===== config.mk =====
export PLATFORM = asap7
export DESIGN_NAME = jtkiwi_prog_remap
export DESIGN_NICKNAME = d
export VERILOG_FILES = /design/src/rtl/jtkiwi_prog_remap.sv
export SDC_FILE = /design/constraint.sdc
export NUM_CORES = 1
export LEC_CHECK = 0
export ABC_CLOCK_PERIOD_IN_PS = 420
export CAP_MARGIN = 20
export CORE_MARGIN = 1
export CORE_UTILIZATION = 67
export CORNER = BC
export DETAILED_ROUTE_END_ITERATION = 10
export DONT_BUFFER_PORTS = 1
export GPL_TIMING_DRIVEN = 0
export PLACE_DENSITY = 0.91
export SYNTH_ARGS = -nofsm -noshare
export SYNTH_HDL_FRONTEND = slang
export SYNTH_SLANG_ARGS = --single-unit

===== constraint.sdc =====
# times in ps, capacitances in fF
create_clock -name clk -period 420 [get_ports clk]
set_input_delay 21 -clock clk [delete_from_list [all_inputs] [get_ports clk]]
set_output_delay 21 -clock clk [all_outputs]
set_load 3 [all_outputs]

===== src/rtl/jtkiwi_prog_remap.sv =====
// jtkiwi_prog_remap: ioctl download stage that sorts each byte into an SDRAM
// bank, applies the Kiwi GFX address interleave and queues the byte in a
// 4-entry FIFO. It then issues word-wide SDRAM programming requests with a
// prog_we/prog_rdy handshake.
// Optional feature macro: JTKIWI_PROM_EN. When it is defined, the colour PROM
// region is written through prom_we. When it is not defined, the PROM region
// is folded into bank 3 and prom_we stays low.
module jtkiwi_prog_remap #(
    parameter logic [25:0] BA1_START  = 26'h08000,
    parameter logic [25:0] BA2_START  = 26'h10000,
    parameter logic [25:0] BA3_START  = 26'h50000,
    parameter logic [25:0] PROM_START = 26'h90000
) (
    input  logic        clk,
    input  logic        rstn,
    input  logic        downloading,
    input  logic [25:0] ioctl_addr,
    input  logic [7:0]  ioctl_dout,
    input  logic        ioctl_wr,
    output logic [21:0] prog_addr,
    output logic [15:0] prog_data,
    output logic [1:0]  prog_mask,
    output logic [1:0]  prog_ba,
    output logic        prog_we,
    input  logic        prog_rdy,
    output logic        prom_we,
    output logic        ovf,
    output logic        dwn_done
);

    // addr holds the SDRAM word address. For PROM entries it holds the plain
    // byte offset instead.
    typedef struct packed {
        logic [1:0]  ba;
        logic [21:0] addr;
        logic        lsb;
        logic [7:0]  data;
        logic        prom;
    } entry_t;

    typedef enum logic [1:0] { IDLE, REQ, GAP } state_t;

    state_t      state;
    entry_t      fifo [0:3];
    logic [1:0]  rd_ptr, wr_ptr;
    logic [2:0]  count;
    logic        dl_q, fell;

    logic [1:0]  in_ba;
    logic [21:0] base, off, off_il;
    logic        in_gfx, in_prom;
    entry_t      in_entry, head;
    logic        push_req, push_ok, pop, have_head;

    // Classify the incoming address into a bank and compute the bank offset.
    // The subtraction is done at 22 bits because the offset is truncated to
    // 22 bits anyway.
    always_comb begin
        in_ba   = 2'd0;
        base    = 22'd0;
        in_gfx  = 1'b0;
        in_prom = 1'b0;
        if (ioctl_addr < BA1_START) begin
            in_ba = 2'd0;
            base  = 22'd0;
        end else if (ioctl_addr < BA2_START) begin
            in_ba = 2'd1;
            base  = BA1_START[21:0];
        end else if (ioctl_addr < BA3_START) begin
            in_ba  = 2'd2;
            base   = BA2_START[21:0];
            in_gfx = 1'b1;
        end else if (ioctl_addr < PROM_START) begin
            in_ba  = 2'd3;
            base   = BA3_START[21:0];
            in_gfx = 1'b1;
        end else begin
`ifdef JTKIWI_PROM_EN
            in_ba   = 2'd0;
            base    = PROM_START[21:0];
            in_prom = 1'b1;
`else
            in_ba = 2'd3;
            base  = BA3_START[21:0];
`endif
        end
        off    = ioctl_addr[21:0] - base;
        off_il = in_gfx ? {off[21:6], off[4:1], off[5], off[0]} : off;

        in_entry.ba   = in_ba;
        in_entry.addr = in_prom ? off_il : {1'b0, off_il[21:1]};
        in_entry.lsb  = off_il[0];
        in_entry.data = ioctl_dout;
        in_entry.prom = in_prom;
    end

    // When the queue is empty, the incoming byte goes straight to the issue
    // logic. This gives single-cycle latency to prog_we.
    always_comb begin
        push_req  = ioctl_wr & downloading;
        have_head = (count != 3'd0) || push_req;
        head      = (count == 3'd0) ? in_entry : fifo[rd_ptr];
        pop       = ((state == REQ) && prog_rdy) ||
                    ((state == IDLE) && have_head && head.prom);
        push_ok   = push_req && ((count != 3'd4) || pop);
    end

    // FIFO storage. Data only, so it has no reset.
    always_ff @(posedge clk) begin
        if (push_ok) fifo[wr_ptr] <= in_entry;
    end

    // FIFO pointers and occupancy count.
    always_ff @(posedge clk or negedge rstn) begin
        if (!rstn) begin
            rd_ptr <= 2'd0;
            wr_ptr <= 2'd0;
            count  <= 3'd0;
        end else begin
            if (push_ok) wr_ptr <= wr_ptr + 2'd1;
            if (pop)     rd_ptr <= rd_ptr + 2'd1;
            if (push_ok && !pop)      count <= count + 3'd1;
            else if (pop && !push_ok) count <= count - 3'd1;
        end
    end

    // Issue FSM. The head entry is latched into the output registers, which
    // keeps the request stable while SDRAM is busy.
    always_ff @(posedge clk or negedge rstn) begin
        if (!rstn) begin
            state     <= IDLE;
            prog_we   <= 1'b0;
            prom_we   <= 1'b0;
            prog_addr <= 22'd0;
            prog_data <= 16'd0;
            prog_mask <= 2'b11;
            prog_ba   <= 2'd0;
        end else begin
            prom_we <= 1'b0;
            case (state)
                IDLE: begin
                    if (have_head) begin
                        prog_ba   <= head.ba;
                        prog_addr <= head.addr;
                        prog_mask <= head.lsb ? 2'b01 : 2'b10;
                        prog_data <= {head.data, head.data};
                        if (head.prom) begin
                            prom_we <= 1'b1;
                            state   <= GAP;
                        end else begin
                            prog_we <= 1'b1;
                            state   <= REQ;
                        end
                    end
                end
                REQ: begin
                    if (prog_rdy) begin
                        prog_we <= 1'b0;
                        state   <= GAP;
                    end
                end
                GAP:     state <= IDLE;
                default: state <= IDLE;
            endcase
        end
    end

    // Download edge tracking. It drives the sticky overflow flag and the
    // drain-complete pulse.
    always_ff @(posedge clk or negedge rstn) begin
        if (!rstn) begin
            dl_q     <= 1'b0;
            fell     <= 1'b0;
            ovf      <= 1'b0;
            dwn_done <= 1'b0;
        end else begin
            dl_q     <= downloading;
            dwn_done <= 1'b0;
            if (downloading && !dl_q) ovf <= 1'b0;
            if (push_req && !push_ok) ovf <= 1'b1;
            if (fell && (count == 3'd0) && (state == IDLE) && !push_req) begin
                dwn_done <= 1'b1;
                fell     <= 1'b0;
            end
            if (!downloading && dl_q) fell <= 1'b1;
        end
    end

endmodule

* Word-level counts from Yosys, hierarchy flattened
Memory sizes are Yosys's and may differ from the RTL's.
Index checks and enable logic that the tools add are counted.
** Operators by class
- Mux-type cells :: 33
- Reduce and logical (&&, ||, !) cells :: 30
- Bitwise logic cells :: 1
- Add/sub/neg operators :: 5
- Order comparisons :: 4
- Equal/unequal tests :: 5
** Operators with widths (number)
- 19-bit two-way mux :: 2
- 34-bit two-way mux :: 1
- 26-bit by 16-bit < comparator with 1-bit output, second input constant :: 1
- 26-bit by 17-bit < comparator with 1-bit output, second input constant :: 1
- 26-bit by 19-bit < comparator with 1-bit output, second input constant :: 1
- 26-bit by 20-bit < comparator with 1-bit output, second input constant :: 1
- 22-bit two-way mux :: 1
- 22-bit subtractor :: 1
- 1-bit two-way mux :: 18
- 1-bit logical AND :: 12
- 2-bit two-way mux :: 6
- 2-bit nonzero test :: 4
- 3-bit two-way mux :: 2
- 6-bit two-way mux :: 1
- 2-bit inequality test, second input constant :: 3
- 1-bit zero test :: 5
- 2-bit by 1-bit adder with 2-bit output, second input constant :: 2
- 2-bit case mux with 2 select lines :: 1
- 2-bit AND reduction :: 2
- 4-bit AND reduction :: 1
- 3-bit by 1-bit adder with 3-bit output, second input constant :: 1
- 3-bit zero test :: 1
- 1-bit logical OR :: 3
- 3-bit inequality test, second input constant :: 1
- 6 further kinds :: 6
** Word-level totals
- Memories kept :: 1
- Input bits :: 39
- Memory bits (writable) :: 128
- Bits in registers :: 57
- Word-level logic and storage cells :: 93
** Memory list
- fifo :: words 4, bits a word 32, rd ports 1, clocked after memory_dff 0, wr ports 1, line 44 : entry_t fifo [0:3];

* Depth between registers and ports, before layout
- Word-level depth :: 15
- Depth in mapped cells :: 8

* Worst setup path after synthesis
OpenSTA, ideal clock, no wires.
- Kind :: register -> register
- Start point :: reg count[1]
- End point :: reg prog_addr[10]
- Period minus slack after synthesis :: 202.1 ps
- Setup slack :: 217.9 ps
- Stages on the path, launching flop included :: 7
- Arrival time :: 187.3 ps
- Path buffers :: 3
- Cells stage by stage :: DFFASRHQNx1 AND3x1 AO21x1 BUFx2 BUFx2 BUFx2 AO21x1
** On the way
- Word-level cells in the longest chain between the ends :: 3
- Elaborated cells on any way between the ends :: 5
- Classes of those cells :: mux (1); reduce/logical (4)
** RTL lines
- from (decl) :: line 46 : logic [2:0] count;
- from (signal assigned) :: line 122 : if (push_ok && !pop) count <= count + 3'd1;
- from (signal assigned) :: line 123 : else if (pop && !push_ok) count <= count - 3'd1;
- 3-bit nonzero test :: line 101 : have_head = (count != 3'd0) || push_req;
- 1-bit logical OR :: line 101
- 2-bit AND reduction (no line)
- to (signal assigned) :: line 144 : prog_addr <= head.addr;
- to (decl) :: line 20 : output logic [21:0] prog_addr,
Parallel ways exist; a longest one is shown, timed or not.
A chain may end at the register's enable or synchronous reset.

* Worst setup path in the final report
- Start point :: reg state[0]
- End point :: mem fifo[1][4] in the netlist's numbering
** On the way
- Word-level cells in the longest chain between the ends :: 8
- Elaborated cells on any way between the ends :: 10
- Classes of those cells :: eq/ne (1); mux (2); reduce/logical (7)
** RTL lines
- from (decl) :: line 43 : state_t state;
- from (signal assigned) :: line 131 : state <= IDLE;
- from (signal assigned) :: line 149 : state <= GAP;
- from (signal assigned) :: line 152 : state <= REQ;
- 2-bit zero test :: line 104 : ((state == IDLE) && have_head && head.prom);
- 1-bit logical AND (2 in series) :: line 104
- 1-bit logical OR (*) :: line 103 : pop = ((state == REQ) && prog_rdy) ||
- 1-bit logical OR (*) :: line 105 : push_ok = push_req && ((count != 3'd4) || pop);
- 1-bit logical AND (*) :: line 105
- 1-bit two-way mux (*) :: line 110 : if (push_ok) fifo[wr_ptr] <= in_entry;
- 1-bit two-way mux (not written as such) (*) :: line 110
- to (decl) :: line 44
Every way passes the cells marked *; elsewhere a longest branch is shown, timed or not.

==> impl_metrics.py <==
metrics = {
    "outcome": {
        "outcome": "finished with violations",
        "violations": "hold timing",
    },
    "critical_path": {
        "worstPathMaxFanout": 10,
        "cp.arrival_ps": 298,
        "critPathKind": "reg -> reg",
        "end_kind": "register",
        "cp-startpoint": "state[0]",
        "r2r_start": "state[0]",
        "cp-start-kind": "register",
        "crit_required_ps": 476,
        "r2r_slack_ps": 178,
    },
    "placement": {
        "portBuffers": 0,
        "place_inst": 1136,
        "gp_congestion": 0.577,
        "post-dp-hpwl_um": 1970,
        "pre_cts_slack_ps": 188,
    },
    "clocking": {
        "cts_max_level": 4,
        "clk_latency_ps": 64,
        "root_buffer": "BUFx4",
        "cts_resized": 0,
        "clock_path_buffers": 2,
        "cts_inserted_buffers": 17,
        "clkSlewWorstSetupHoldPaths_ps": 14,
        "cts_tree": "done",
        "cts.sinks": 175,
        "ctsHoldBuffers": 133,
        "postCtsSetupBuffers": 0,
    },
    "sta": {
        "slew_headroom": 0.494,
        "period_share": 0.577,
        "period_needed_ps": 242,
        "finalMaxSlewViolations": 0,
        "tightest_slew_ps": 162,
        "finalSetupViolCount": 0,
        "holdWs_ps": -0.0178,
        "setup_ws_ps": 178,
        "setup_tns_ps": 0,
        "rsz0062_at_grt": "no",
        "fin_skew_ps": 4.17,
        "hold_violations": 1,
        "max_freq_mhz": 4120,
    },
    "yosys": {
        "synth_cells": 989,
        "ys_ff_latch": 175,
        "yosys.cell_types.count": 37,
        "avgSynthCellArea_um2": 0.128,
        "synthArstFlopShare": 0.269,
        "ys_seq_area_frac": 0.436,
        "ys_warn_count": 1,
        "post_synth_instance_area_um2": 126,
        "synth_ff_type": "DFFHQNx1",
    },
    "detailed_routing": {
        "vias": 10000,
        "viasPerCell": 7.69,
        "first_pass_iters": 6,
        "postRouteAntennaNets": 0,
        "drcViolationCount": 0,
        "dr_wl_m4_um": 544,
        "wl_um": 3060,
        "top_layer_used": "M5",
        "drt_iter0_drc": 269,
        "wl_m2_um": 928,
        "m3WireLength_um": 1510,
        "wl_per_cell_um": 2.35,
    },
    "pwr": {
        "power_density_nw_per_um2": 25700,
        "p_comb_frac": 0.499,
        "ir_drop_uv": 6980,
        "p_leak_nw": 85.0,
        "pwr-share-seq": 0.352,
        "switching_share": 0.362,
        "clockPowerShare": 0.149,
        "power.internal_mw": 2.40,
        "switching_power_mw": 1.36,
    },
    "finish": {
        "layout_commonest_cell": "BUFx2",
        "finalNonFillerCells": 1304,
        "n_antenna_cell": 0,
        "area_delta_synth_final_pct": 15.9,
        "drive_gt1_frac": 0.381,
        "fillCellCount": 820,
        "final_cell_mix": "BUFx2 (200), INVx1 (160), DFFHQNx1 (128), AND3x1 (107), OA211x2 (85)",
        "final_util": 0.795,
        "fin_nets": 1231,
    },
    "global_route": {
        "grt_pass1_wl_um": 4670,
        "grt_pass1_vias": 9254,
        "overflow": 0,
        "grt_max_degree": 48,
        "globalRouteTotalUtil": 0.150,
    },
    "die": {
        "io_pins": 85,
        "initial_core_util": 0.686,
        "core_um2": 184,
        "die_w_um": 15.7,
        "die_h_um": 15.7,
        "rows": 50,
        "die_area_um2": 248,
    },
    "min_path": {
        "hold_path_class": "in -> async",
    },
    "run": {
        "maxCapViolations": 0,
    },
}
layout make-up:
type                    instances  area [um^2]  share of cell area
repair buffers                136         9.91              0.0676
clock inverters                 9        0.831             0.00567
clock buffers                  23         4.43              0.0302
plain buffers                  85         7.98              0.0544
flip-flops and latches        175         55.1               0.376
tie cells                      49         2.14              0.0146
well taps                     100         2.92              0.0199
inverters                     162         7.14              0.0487
multi-input cells             565         56.1               0.383
cell families (layout without fill, tap and decap cells):
kind of cell               count (synthesis)  count (layout)  share of synthesized area
xor gates and xnor gates                   8               8                     0.0101
and+or+nand+nor                          246             246                      0.174
AOI/OAI and AO/OA                        310             310                      0.258
other                                      2              49                   0.000692
adders and majority gates                  1               1                    0.00161
DFF                                      175             175                      0.436
buffers and inverters                    247             415                      0.120
routing by layer:
metal | GRT usage | vias up
M5 | 0.0299 | 0
M2 | 0.334 | 5293
M3 | 0.313 | 983
M6 | 0 | 0
M7 | 0 | -
M1 | - | 3656
M4 | 0.0525 | 97
worst max-delay path: stages (launching register included):
cell         delay (ps)
DFFASRHQNx1          56
OR3x2                39
INVx4                 9
OA211x2              29
BUFx12f              19
BUFx12f              17
AND3x1               18
BUFx2                14
AO21x2               12
BUFx2                13
state kept, by name (all words and copies together) (netlist names), 2 cells and up:
signal	flops
state	2
prog_mask	2
prog_ba	2
prog_addr	21
count	3
wr_ptr	2
rd_ptr	2
fifo	128
prog_data	8
stage by stage:
step,cell area (um^2),power (mW)
floorplan,129,2.89
global route,147,3.85
CTS,146,3.73
finish,147,3.77
global placement,131,3.07
detailed placement,131,3.10
cells in the mapped netlist (2+ instances only):
library cell / n / area (um^2)
NAND3x1: 2 / 0.321
AOI21x1: 34 / 3.97
INVx1: 160 / 7.00
BUFx6f: 6 / 0.875
XNOR2x2: 8 / 1.28
BUFx4f: 2 / 0.233
AND3x1: 107 / 9.36
DFFHQNx1: 128 / 37.3
BUFx2: 63 / 4.59
AO21x1: 81 / 7.09
OR4x1: 11 / 1.12
OA211x2: 85 / 9.91
AO22x1: 3 / 0.394
NAND2x1: 76 / 6.65
OA21x2: 45 / 4.59
AOI211x1: 3 / 0.525
AND2x2: 5 / 0.437
AND4x1: 4 / 0.408
OR2x2: 5 / 0.437
AO21x2: 54 / 5.51
DFFASRHQNx1: 47 / 17.8
OR3x1: 25 / 2.19
BUFx3: 8 / 0.700
BUFx12f: 6 / 1.57
NOR2x1: 9 / 0.787
power by group through the flow:
stage | logic (mW) | clock network, mW | registers, mW
after floorplan | 1.57 | 0 | 1.32
after global placement | 1.73 | 0 | 1.34
after detailed placement | 1.75 | 0 | 1.34
after CTS | 1.85 | 0.554 | 1.32
after global routing | 1.94 | 0.574 | 1.34
final | 1.88 | 0.560 | 1.33
final timing paths:
path | to | cells after the start
hold / removal | prog_addr[15] | 2
min in group clk | prog_addr[4] | 4
max in group asynchronous | prog_mask[1] | 2
setup / recovery | fifo[1][4] | 9
setup reg to reg | fifo[1][4] | 9
hold reg to reg | fifo[3][24] | 1
(Power assumes the default switching activity.)
